File: src/rtl/pb_conditioner.sv
// pb_conditioner
//   Conditions a raw, asynchronous, bouncing push button into clean
//   synchronous control signals: a debounced level, one-cycle press and
//   release pulses, and an auto-repeat pulse while the button is held.
//
// Parameters
//   DB_CYCLES     consecutive identical synchronized samples needed to accept
//                 a level change (>= 2)
//   HOLD_CYCLES   held cycles after the press pulse before the first repeat (>= 1)
//   REPEAT_CYCLES spacing of subsequent repeat pulses (>= 1)
//
// Ports
//   clk           system clock
//   rst           asynchronous, active-high reset
//   pb            raw button, asynchronous to clk
//   pb_db         debounced level (registered)
//   press_pulse   one-cycle pulse on an accepted press (registered)
//   release_pulse one-cycle pulse on an accepted release (registered)
//   repeat_pulse  one-cycle auto-repeat pulse while held (registered)
module pb_conditioner #(
    parameter int DB_CYCLES     = 1_000_000,
    parameter int HOLD_CYCLES   = 50_000_000,
    parameter int REPEAT_CYCLES = 20_000_000
) (
    input  logic clk,
    input  logic rst,
    input  logic pb,
    output logic pb_db,
    output logic press_pulse,
    output logic release_pulse,
    output logic repeat_pulse
);

    localparam int HR_MAX = (HOLD_CYCLES > REPEAT_CYCLES) ? HOLD_CYCLES : REPEAT_CYCLES;
    localparam int DB_W   = $clog2(DB_CYCLES + 1);
    localparam int HR_W   = $clog2(HR_MAX + 1);

    localparam logic [DB_W-1:0] DB_LAST     = DB_W'(DB_CYCLES - 1);
    localparam logic [HR_W-1:0] HOLD_LAST   = HR_W'(HOLD_CYCLES - 1);
    localparam logic [HR_W-1:0] REPEAT_LAST = HR_W'(REPEAT_CYCLES - 1);

    typedef enum logic [1:0] {
        IDLE,
        PRESS_WAIT,
        PRESSED,
        RELEASE_WAIT
    } state_t;

    state_t            state_q, state_d;
    logic              sync1, pb_s;
    logic [DB_W-1:0]   db_cnt_q, db_cnt_d;
    logic [HR_W-1:0]   hold_cnt_q, hold_cnt_d;
    logic              first_q, first_d;
    logic              pb_db_d, press_d, release_d, repeat_d;
    logic              hold_adv;
    logic              hold_hit;

    // Two-flop synchronizer; only pb_s is seen by the FSM.
    always_ff @(posedge clk or posedge rst) begin
        if (rst) begin
            sync1 <= 1'b0;
            pb_s  <= 1'b0;
        end else begin
            sync1 <= pb;
            pb_s  <= sync1;
        end
    end

    // The hold counter fires one cycle before it would reach the target so
    // that the registered pulse lands exactly HOLD/REPEAT cycles apart.
    assign hold_hit = (hold_cnt_q == (first_q ? HOLD_LAST : REPEAT_LAST));

    always_comb begin
        state_d    = state_q;
        db_cnt_d   = db_cnt_q;
        hold_cnt_d = hold_cnt_q;
        first_d    = first_q;
        press_d    = 1'b0;
        release_d  = 1'b0;
        repeat_d   = 1'b0;
        hold_adv   = 1'b0;

        case (state_q)
            IDLE: begin
                if (pb_s) begin
                    db_cnt_d = DB_W'(1);
                    state_d  = PRESS_WAIT;
                end
            end
            PRESS_WAIT: begin
                if (!pb_s) begin
                    db_cnt_d = '0;
                    state_d  = IDLE;
                end else if (db_cnt_q == DB_LAST) begin
                    db_cnt_d   = '0;
                    hold_cnt_d = '0;
                    first_d    = 1'b1;
                    press_d    = 1'b1;
                    state_d    = PRESSED;
                end else begin
                    db_cnt_d = db_cnt_q + DB_W'(1);
                end
            end
            PRESSED: begin
                if (pb_s) begin
                    hold_adv = 1'b1;
                end else begin
                    db_cnt_d = DB_W'(1);
                    state_d  = RELEASE_WAIT;
                end
            end
            RELEASE_WAIT: begin
                // Hold counter is frozen on low samples; the high sample that
                // cancels the release is itself a held cycle and counts.
                if (pb_s) begin
                    db_cnt_d = '0;
                    hold_adv = 1'b1;
                    state_d  = PRESSED;
                end else if (db_cnt_q == DB_LAST) begin
                    db_cnt_d  = '0;
                    release_d = 1'b1;
                    state_d   = IDLE;
                end else begin
                    db_cnt_d = db_cnt_q + DB_W'(1);
                end
            end
            default: begin
                db_cnt_d = '0;
                state_d  = IDLE;
            end
        endcase

        if (hold_adv) begin
            if (hold_hit) begin
                hold_cnt_d = '0;
                first_d    = 1'b0;
                repeat_d   = 1'b1;
            end else begin
                hold_cnt_d = hold_cnt_q + HR_W'(1);
            end
        end

        pb_db_d = (state_d == PRESSED) || (state_d == RELEASE_WAIT);
    end

    always_ff @(posedge clk or posedge rst) begin
        if (rst) begin
            state_q       <= IDLE;
            db_cnt_q      <= '0;
            hold_cnt_q    <= '0;
            first_q       <= 1'b0;
            pb_db         <= 1'b0;
            press_pulse   <= 1'b0;
            release_pulse <= 1'b0;
            repeat_pulse  <= 1'b0;
        end else begin
            state_q       <= state_d;
            db_cnt_q      <= db_cnt_d;
            hold_cnt_q    <= hold_cnt_d;
            first_q       <= first_d;
            pb_db         <= pb_db_d;
            press_pulse   <= press_d;
            release_pulse <= release_d;
            repeat_pulse  <= repeat_d;
        end
    end

endmodule
File: config.mk
export PLATFORM = ihp-sg13g2
export DESIGN_NAME = pb_conditioner
export DESIGN_NICKNAME = d
export VERILOG_FILES = /design/src/rtl/pb_conditioner.sv
export SDC_FILE = /design/constraint.sdc
export NUM_CORES = 1
export LEC_CHECK = 0
export BUFFER_PORTS_ARGS = -buffer_cell sg13g2_buf_4
export CAP_MARGIN = 5
export CORE_UTILIZATION = 65
export CTS_CLUSTER_SIZE = 7
export DETAILED_ROUTE_END_ITERATION = 12
export GPL_TIMING_DRIVEN = 0
export PLACE_DENSITY = 0.86
export SLEW_MARGIN = 0
export SYNTH_ARGS = -nofsm -noshare
export SYNTH_HDL_FRONTEND = slang
export SYNTH_SLANG_ARGS = --single-unit
File: constraint.sdc
create_clock -name clk -period 3 [get_ports clk]
set_clock_uncertainty 0.2 [all_clocks]
set_input_delay 0.6 -clock clk [delete_from_list [all_inputs] [get_ports clk]]
set_output_delay 0.6 -clock clk [all_outputs]
set_load 0.02 [all_outputs]
==> results of run 1 <==
## final timing paths
path | startpoint | endpoint | slack, ns | cells after the start
hold / removal | hold_cnt_q[5] | hold_cnt_q[5] | 0.12 | 2
min in group asynchronous | rst | hold_cnt_q[18] | 0.58 | 3
setup reg to reg | db_cnt_q[0] | hold_cnt_q[4] | 0.85 | 12
setup / recovery | db_cnt_q[0] | hold_cnt_q[4] | 0.85 | 12
hold reg to reg | hold_cnt_q[5] | hold_cnt_q[5] | 0.12 | 2
max in group asynchronous | rst | hold_cnt_q[5] | 1.45 | 5
## power by group
part / switching [mW] / total (mW) / internal (mW)
Sequential: 0.00586 / 0.980 / 0.975
Clock: 0.143 / 0.255 / 0.113
Combinational: 0.0224 / 0.0324 / 0.0100
Total: 0.171 / 1.27 / 1.10
## tightest hold or removal path, delay by kind of cell (launching register included)
family,cells,cell delay (ns)
compound gates,2,0.09
flops,1,0.19
## layer usage
metal	routed length, um	vias up	part of all wire	GRT usage
Metal1	-	1318	-	-
Metal2	4513	1164	0.50	0.2231
Metal3	4064	90	0.45	0.1309
Metal4	501	0	0.055	0
Metal5	0	-	0	0
## timing repair
item	4_1_cts	5_1_grt
gates resized for setup	0	0
hold endpoints to repair	1	0
hold buffers	1	0
## stage by stage
step | instance area (um2) | util
finish | 5692 | 0.7294
global route | 5692 | 0.7294
CTS | 5692 | 0.7294
detailed placement | 5534 | 0.7091
global placement | 5396 | 0.6915
floorplan | 5309 | -
## area by class of cell
cell class / instances / area, um2 / share of cell area
multi-input cells: 257 / 2459 / 0.4319
plain buffers: 13 / 134.3 / 0.02359
clock buffers: 9 / 130.6 / 0.02295
flip-flops and latches: 54 / 2645 / 0.4648
clock inverters: 2 / 10.89 / 0.001913
inverters: 13 / 70.76 / 0.01243
repair buffers: 26 / 241.3 / 0.04240
## sequential cells by signal (all words and copies together), names as in the netlist
signal,count
hold_cnt_q,26
db_cnt_q,20
first_q,1
pb_db,1
pb_s,1
press_pulse,1
release_pulse,1
repeat_pulse,1
state_q,1
sync1,1
## cells in the final DEF (no fill, tap or decap), types with 2 or more instances in the layout
cell type	netlist	layout
xor2_1	4	4
nor2_1	30	30
a22oi_1	2	2
nand2b_1	7	7
o21ai_1	56	56
nor4_1	5	5
xnor2_1	7	7
a21oi_1	20	20
dfrbpq_1	54	54
or3_1	5	5
nor3_2	2	2
and2_1	8	8
or4_1	4	4
and4_1	3	3
nor3_1	13	13
buf_4	3	18
nand4_1	15	15
and3_1	3	3
nand2_1	35	35
or2_1	3	3
a21o_1	8	8
buf_1	8	27
inv_1	13	15
nand3_1	21	21
## kinds of logic after synthesis
| logic type | Yosys count | synth area share |
|---|---|---|
| flops | 54 | 0.4983 |
| xor+xnor | 11 | 0.03008 |
| simple gates | 159 | 0.2765 |
| buf+inv | 26 | 0.03862 |
| mux | 1 | 0.003418 |
| compound gates | 86 | 0.1531 |
==> impl_metrics.py, run 1 <==
metrics = {
    "yosys": {
        "synth_commonest_cells": "56 x o21ai_1, 54 x dfrbpq_1, 35 x nand2_1",
        "synth-seq-cells": 54,
        "ys_seq_area_frac": 0.4983,
        "syn_inst": 337,
        "synth.avg_cell_area_um2": 15.75,
        "netlist_area_um2": 5309,
        "syn_nets": 340,
        "synth_top_cell_by_area": "dfrbpq_1",
        "synth_top_flop_cell": "dfrbpq_1",
        "synthTopCellsByArea": "dfrbpq_1 50%, o21ai_1 9.6%, nand2_1 4.8%, nor2_1 4.1%, nand3_1 3.6%",
        "synth.most_common_cell": "o21ai_1",
        "synth_top_area_frac": 0.4983,
        "synth_cell_types": 32,
        "yosysWarnings": 1,
    },
    "global_route": {
        "antenna_found_initial": 0,
        "grt_max_degree": 9,
        "globalRouteOverflowTotal": 0,
        "grt_pass1_vias": 2495,
        "grt_pass1_wl_um": 15220,
        "grt_usage": 0.08556,
    },
    "place": {
        "place_ws_ns": 0.8985,
        "hpwl_um": 6662,
        "gp_congestion": 0.4657,
        "dpl.cell_count": 362,
        "port_buffers": 6,
    },
    "timing": {
        "timing.fmax_mhz": 466.0,
        "layout_setup_ws_ns": 0.8542,
        "finalSetupTns_ns": 0,
        "slew_headroom": 0.8376,
        "maxSlewViolCount": 0,
        "fanout_violations": 0,
        "holdWs_ns": 0.1156,
        "setup_viol": 0,
        "hold_violations": 0,
        "final.min_clock_period_ns": 2.146,
        "worstMarginPinSlew_ns": 0.4073,
        "timing.final.crit_share": 0.7153,
        "rsz0062_at_grt": "no",
    },
    "clock_tree": {
        "clock_path_buffers": 2,
        "cts_setup_buffers": 0,
        "clkTransAtPathRegs_ns": 0.05,
        "numCtsBuffers": 9,
        "cts_tree": "done",
        "clock_sinks": 54,
        "worstSkewPairLatency_ns": 0.23,
        "cts_root_buf": "buf_4",
        "htreeDepth": 3,
    },
    "setup_path": {
        "cp_top_family": "buffers and inverters",
        "path_cells": "and4_2 -> and3_1 -> buf_4 -> nand4_1 -> buf_2 -> and2_1 -> buf_4 -> buf_1 -> buf_4 -> buf_1 -> o21ai_1 -> o21ai_1",
        "start_kind": "register",
        "critPathKind": "reg -> reg",
        "cp_common_cell": "buf_4",
        "crit_slowest_cell": "dfrbpq_1",
        "worstPathRequired_ns": 2.91,
        "critPathMaxStageDelay_ns": 0.27,
        "endpoint_kind": "register",
        "cp.arrival_ns": 2.05,
        "critPathMaxFanout": 8,
        "cp_num_buf_inv": 6,
    },
    "route": {
        "via_count": 2572,
        "first_pass_iters": 4,
        "ant_nets": 0,
        "drc_errors": 0,
        "viasPerCell": 6.877,
        "dr.first_iter.drc_count": 139,
        "post_drt_wl_per_cell_um": 24.28,
        "wl_um": 9079,
    },
    "floorplan": {
        "num_rows": 23,
        "die-area_um2": 15720,
        "core_area_um2": 7804,
        "dieHeight_um": 125.4,
        "die_w_um": 125.4,
        "io_pins": 7,
        "nWellTaps": 0,
        "start_util": 0.6803,
    },
    "worst_hold_path": {
        "hold_class": "reg -> reg",
    },
    "layout": {
        "layout.cells.non_filler": 374,
        "area_delta_synth_final_pct": 7.211,
        "fin_nets": 377,
        "nFillCells": 349,
        "antennaDiodeCount": 0,
        "drive_above_1_share": 0.06684,
    },
    "power_and_ir_drop": {
        "ir_drop_mv": 2.813,
        "cellLeakagePower_nw": 159.2,
        "power.density_nw_per_um2": 222.8,
        "p_total_mw": 1.268,
    },
    "outcome": {
        "status": "finished clean",
    },
    "job": {
        "maxCapViolCount": 0,
    },
}
Note: power is estimated with default switching activity, not from simulation.
==> inputs of run 2 (changes only) <==
--- a/config.mk
+++ b/config.mk
@@ -7,11 +7,11 @@
 export LEC_CHECK = 0
 export BUFFER_PORTS_ARGS = -buffer_cell sg13g2_buf_4
 export CAP_MARGIN = 5
-export CORE_UTILIZATION = 65
+export CORE_UTILIZATION = 61
 export CTS_CLUSTER_SIZE = 7
 export DETAILED_ROUTE_END_ITERATION = 12
 export GPL_TIMING_DRIVEN = 0
-export PLACE_DENSITY = 0.86
+export PLACE_DENSITY = 0.81
 export SLEW_MARGIN = 0
 export SYNTH_ARGS = -nofsm -noshare
 export SYNTH_HDL_FRONTEND = slang
==> constraint.sdc (replaced) <==
create_clock -name clk -period 2.2 [get_ports clk]
set_clock_uncertainty 0.2 [all_clocks]
set_input_delay 0.44 -clock clk [delete_from_list [all_inputs] [get_ports clk]]
set_output_delay 0.44 -clock clk [all_outputs]
set_load 0.02 [all_outputs]
==> impl_metrics.py, run 2 (synthesis results as in run 1) <==
metrics = {
    "timing": {
        "final.min_clock_period_ns": 2.048,
        "maxSlewViolCount": 0,
        "slew_headroom": 0.8111,
        "holdWs_ns": 0.09170,
        "finalSetupTns_ns": 0,
        "hold_violations": 0,
        "timing.final.crit_share": 0.9307,
        "timing.fmax_mhz": 488.4,
        "layout_setup_ws_ns": 0.1525,
        "fanout_violations": 0,
        "setup_viol": 0,
        "worstMarginPinSlew_ns": 0.4736,
        "rsz0062_at_grt": "no",
    },
    "layout": {
        "area_delta_synth_final_pct": 7.280,
        "fin_nets": 377,
        "utilization": 0.6777,
        "design_area_um2": 5695,
        "reg.largest.list": "hold_cnt_q: 26 flops, db_cnt_q: 20 flops",
        "layout.cells.non_filler": 374,
        "antennaDiodeCount": 0,
        "largest_register": "hold_cnt_q",
        "final_common_cell": "o21ai_1",
        "drive_above_1_share": 0.07219,
        "largest_reg_flops": 26,
        "final_cell_mix": "56 x o21ai_1, 53 x dfrbpq_1, 35 x nand2_1",
    },
    "worst_hold_path": {
        "hold_class": "in -> reg",
        "min-delay-start": "pb",
        "whs_endpoint": "sync1",
        "holdPathStages": 1,
    },
    "global_route": {
        "antenna_found_initial": 0,
        "grt_usage": 0.07965,
        "grt_pass1_vias": 2585,
        "grt_pass1_wl_um": 14970,
        "globalRouteOverflowTotal": 0,
        "grt_max_degree": 9,
    },
    "floorplan": {
        "die-area_um2": 16460,
        "nWellTaps": 0,
        "num_rows": 24,
        "core_area_um2": 8404,
        "dieHeight_um": 128.3,
        "die_w_um": 128.3,
        "start_util": 0.6317,
        "io_pins": 7,
    },
    "setup_path": {
        "cp.arrival_ns": 1.96,
        "cp_common_cell": "buf_4",
        "critPathMaxFanout": 8,
        "start_kind": "register",
        "cp_top_family": "buffers and inverters",
        "path_cells": "and4_2 -> and3_1 -> buf_4 -> nand4_1 -> buf_2 -> and2_1 -> buf_4 -> buf_2 -> buf_4 -> buf_1 -> o21ai_1 -> a21oi_1",
        "rrSetupSlack_ns": 0.15,
        "critPathMaxStageDelay_ns": 0.24,
        "r2r-start": "db_cnt_q[2]",
        "critPathKind": "reg -> reg",
        "cp_num_buf_inv": 6,
        "endpoint_kind": "register",
        "worstPathRequired_ns": 2.12,
        "r2r-end": "hold_cnt_q[16]",
        "crit_slowest_cell": "dfrbpq_1",
        "reg2reg_depth": 12,
    },
    "route": {
        "first_pass_iters": 4,
        "wl_metal3_um": 4262,
        "post_drt_wl_per_cell_um": 23.63,
        "metal4_wirelength_um": 351,
        "ant_nets": 0,
        "via_count": 2597,
        "wl_um": 8836,
        "drc_errors": 0,
        "wl_metal2_um": 4212,
        "viasPerCell": 6.944,
        "dr.first_iter.drc_count": 228,
    },
    "place": {
        "placed_area_um2": 5534,
        "port_buffers": 6,
        "hpwl_um": 6444,
        "gp_congestion": 0.4469,
        "dpl.cell_count": 362,
        "place_ws_ns": 0.1282,
    },
    "outcome": {
        "status": "finished clean",
    },
    "clock_tree": {
        "cts_tree": "done",
        "cts_setup_buffers": 0,
        "clkTransAtPathRegs_ns": 0.05,
        "htreeDepth": 3,
        "clock_path_buffers": 2,
        "numCtsBuffers": 9,
        "clock_sinks": 54,
        "worstSkewPairLatency_ns": 0.24,
        "cts_root_buf": "buf_4",
    },
    "power_and_ir_drop": {
        "ir_drop_mv": 2.489,
        "cellLeakagePower_nw": 196.1,
        "p_total_mw": 1.737,
        "power.density_nw_per_um2": 305.0,
    },
    "job": {
        "maxCapViolCount": 0,
    },
}
-- run 2: changes by cell type in the layout (fill, tap and decap cells not counted) --
| cell | previous run | this run |
|---|---|---|
| buf_1 | 27 | 26 |
| buf_2 | 1 | 2 |
| dfrbpq_1 | 54 | 53 |
| dfrbpq_2 | 0 | 1 |
-- run 2: metal layers --
layer   up-vias  part of all wire  GRT usage
Metal4        4             0.040  0.0008721
Metal1     1317                 -          -
Metal2     1188              0.48     0.1916
Metal3       88              0.48     0.1326
Metal5        -            0.0011          0
-- run 2: area by class of cell --
type | count | area [um2]
buffer | 13 | 134.3
clock buffer | 9 | 130.6
clock inverter | 2 | 10.89
fill | 401 | 2709
inverter | 13 | 70.76
multi-input combinational | 257 | 2459
sequential | 54 | 2647
timing repair buffer | 26 | 243.1
-- run 2: worst register-to-register path, delay by kind of cell, from the launching register on --
| kind | cells | stage delay, ns |
|---|---|---|
| buffers and inverters | 6 | 0.72 |
| and+or+nand+nor | 4 | 0.56 |
| DFF | 1 | 0.24 |
| AOI/OAI and AO/OA | 2 | 0.21 |
-- run 2: timing repair --
item                       in CTS  in global routing
hold buffers                    1                  0
resized for setup               0                  2
hold endpoints to repair        1                  0
setup endpoints to repair       0                  7
-- run 2: worst max-delay path by stage --
stage / start / to / slack (ns) / cells past startpoint
2_1_floorplan: rst / db_cnt_q[0] / 0.41 / 1
3_3_place_gp: rst / db_cnt_q[3] / 0.01 / 2
3_5_place_dp: db_cnt_q[0] / hold_cnt_q[16] / 0.13 / 12
4_1_cts: db_cnt_q[0] / hold_cnt_q[1] / 0.1 / 12
5_1_grt: db_cnt_q[1] / hold_cnt_q[4] / 0.003 / 12
6_report: db_cnt_q[2] / hold_cnt_q[16] / 0.15 / 12
-- run 2: power by group --
group	total [mW]	internal, mW	switching (mW)
Sequential	1.34	1.33	0.00775
Clock	0.356	0.154	0.202
Combinational	0.0441	0.0137	0.0304
Total	1.74	1.50	0.240
==> inputs of run 3 (changes only) <==
--- a/config.mk
+++ b/config.mk
@@ -7,11 +7,11 @@
 export LEC_CHECK = 0
 export BUFFER_PORTS_ARGS = -buffer_cell sg13g2_buf_4
 export CAP_MARGIN = 5
-export CORE_UTILIZATION = 61
+export CORE_UTILIZATION = 60
 export CTS_CLUSTER_SIZE = 7
 export DETAILED_ROUTE_END_ITERATION = 12
 export GPL_TIMING_DRIVEN = 0
-export PLACE_DENSITY = 0.81
+export PLACE_DENSITY = 0.8
 export SLEW_MARGIN = 0
 export SYNTH_ARGS = -nofsm -noshare
 export SYNTH_HDL_FRONTEND = slang
==> impl_metrics.py, run 3 (synthesis results as in run 1) <==
metrics = {
    "layout": {
        "fin_nets": 377,
        "drive_above_1_share": 0.07219,
        "largest_reg_flops": 26,
        "reg.largest.list": "hold_cnt_q: 26 flops, db_cnt_q: 20 flops",
        "design_area_um2": 5695,
        "layout.cells.non_filler": 374,
        "final_cell_mix": "56 x o21ai_1, 53 x dfrbpq_1, 35 x nand2_1",
        "utilization": 0.6707,
        "largest_register": "hold_cnt_q",
        "antennaDiodeCount": 0,
        "area_delta_synth_final_pct": 7.280,
        "final_common_cell": "o21ai_1",
    },
    "route": {
        "dr.first_iter.drc_count": 219,
        "ant_nets": 0,
        "first_pass_iters": 4,
        "wl_um": 9023,
        "drc_errors": 0,
        "post_drt_wl_per_cell_um": 24.13,
        "viasPerCell": 6.818,
        "via_count": 2550,
    },
    "clock_tree": {
        "clock_path_buffers": 2,
        "htreeDepth": 3,
        "cts_root_buf": "buf_4",
        "cts_tree": "done",
        "clkTransAtPathRegs_ns": 0.05,
        "clock_sinks": 54,
        "worstSkewPairLatency_ns": 0.24,
        "numCtsBuffers": 9,
    },
    "setup_path": {
        "endpoint_kind": "register",
        "worstPathRequired_ns": 2.11,
        "critPathMaxFanout": 8,
        "critPathKind": "reg -> reg",
        "start_kind": "register",
        "cp.arrival_ns": 1.94,
    },
    "power_and_ir_drop": {
        "cellLeakagePower_nw": 199.6,
        "p_total_mw": 1.745,
        "power.density_nw_per_um2": 306.3,
        "ir_drop_mv": 2.591,
    },
    "floorplan": {
        "core_area_um2": 8491,
        "die_w_um": 129.1,
        "start_util": 0.6252,
        "num_rows": 24,
        "die-area_um2": 16660,
        "nWellTaps": 0,
        "dieHeight_um": 129.1,
        "io_pins": 7,
    },
    "timing": {
        "maxSlewViolCount": 0,
        "setup_viol": 0,
        "finalSetupTns_ns": 0,
        "timing.final.crit_share": 0.9232,
        "final.min_clock_period_ns": 2.031,
        "timing.fmax_mhz": 492.4,
        "fanout_violations": 0,
        "worstMarginPinSlew_ns": 0.4154,
        "layout_setup_ws_ns": 0.1690,
        "rsz0062_at_grt": "no",
        "hold_violations": 0,
        "holdWs_ns": 0.09271,
        "slew_headroom": 0.8343,
    },
    "global_route": {
        "globalRouteOverflowTotal": 0,
        "grt_pass1_vias": 2537,
        "grt_pass1_wl_um": 15110,
        "grt_usage": 0.08035,
        "antenna_found_initial": 0,
        "grt_max_degree": 9,
    },
    "place": {
        "port_buffers": 6,
        "dpl.cell_count": 362,
        "place_ws_ns": 0.1242,
        "gp_congestion": 0.4533,
        "placed_area_um2": 5534,
        "hpwl_um": 6628,
    },
    "job": {
        "maxCapViolCount": 0,
    },
    "outcome": {
        "status": "finished clean",
    },
    "worst_hold_path": {
        "hold_class": "in -> reg",
    },
}
[run 3: cell counts in the layout (fill, tap and decap cells not counted)]
Identical to the previous run, type by type.
[run 3: per-layer routing]
| metal | up-vias | share of wire | wire (um) | GRT usage |
|---|---|---|---|---|
| Metal1 | 1313 | - | - | - |
| Metal2 | 1181 | 0.50 | 4522 | 0.2005 |
| Metal3 | 56 | 0.47 | 4238 | 0.1291 |
| Metal5 | - | 0 | 0 | 0 |
| Metal4 | 0 | 0.029 | 262 | 0 |
[run 3: path summary, 6_finish.rpt]
| path | endpoint | from | slack, ns | cells past startpoint |
|---|---|---|---|---|
| setup / recovery | hold_cnt_q[1] | db_cnt_q[1] | 0.17 | 12 |
| hold / removal | sync1 | pb | 0.09 | 1 |
| setup reg to reg | hold_cnt_q[1] | db_cnt_q[1] | 0.17 | 12 |
| hold reg to reg | db_cnt_q[8] | db_cnt_q[8] | 0.12 | 2 |
| max in group asynchronous | hold_cnt_q[13] | rst | 0.84 | 5 |
| min in group asynchronous | db_cnt_q[8] | rst | 0.36 | 3 |
[run 3: power by group]
part           internal (mW)  total [mW]  switching (mW)
Sequential              1.33        1.34         0.00787
Combinational         0.0137      0.0452          0.0315
Clock                  0.154       0.363           0.209
[run 3: final cells by class]
| class | count | area, um2 |
|---|---|---|
| Sequential cell | 54 | 2647 |
| Clock buffer | 9 | 130.6 |
| Buffer | 13 | 134.3 |
| Multi-Input combinational cell | 257 | 2459 |
| Inverter | 13 | 70.76 |
| Fill cell | 420 | 2796 |
| Timing Repair Buffer | 26 | 243.1 |
| Clock inverter | 2 | 10.89 |
[run 3: what timing repair did]
action	4_1_cts	5_1_grt
setup buffers	0	0
resized for setup	0	2
hold buffers	1	0
hold endpoints to repair	1	0
endpoints found under the setup margin	0	11
[run 3: worst max-delay path, stage by stage, from the launching register on]
cell and delay (ns):
dfrbpq_1 0.25, and4_2 0.23, and3_1 0.14, buf_4 0.10
nand4_1 0.08, buf_2 0.14, and2_1 0.09, buf_4 0.08
buf_2 0.13, buf_4 0.10, buf_1 0.16, o21ai_1 0.14
o21ai_1 0.06
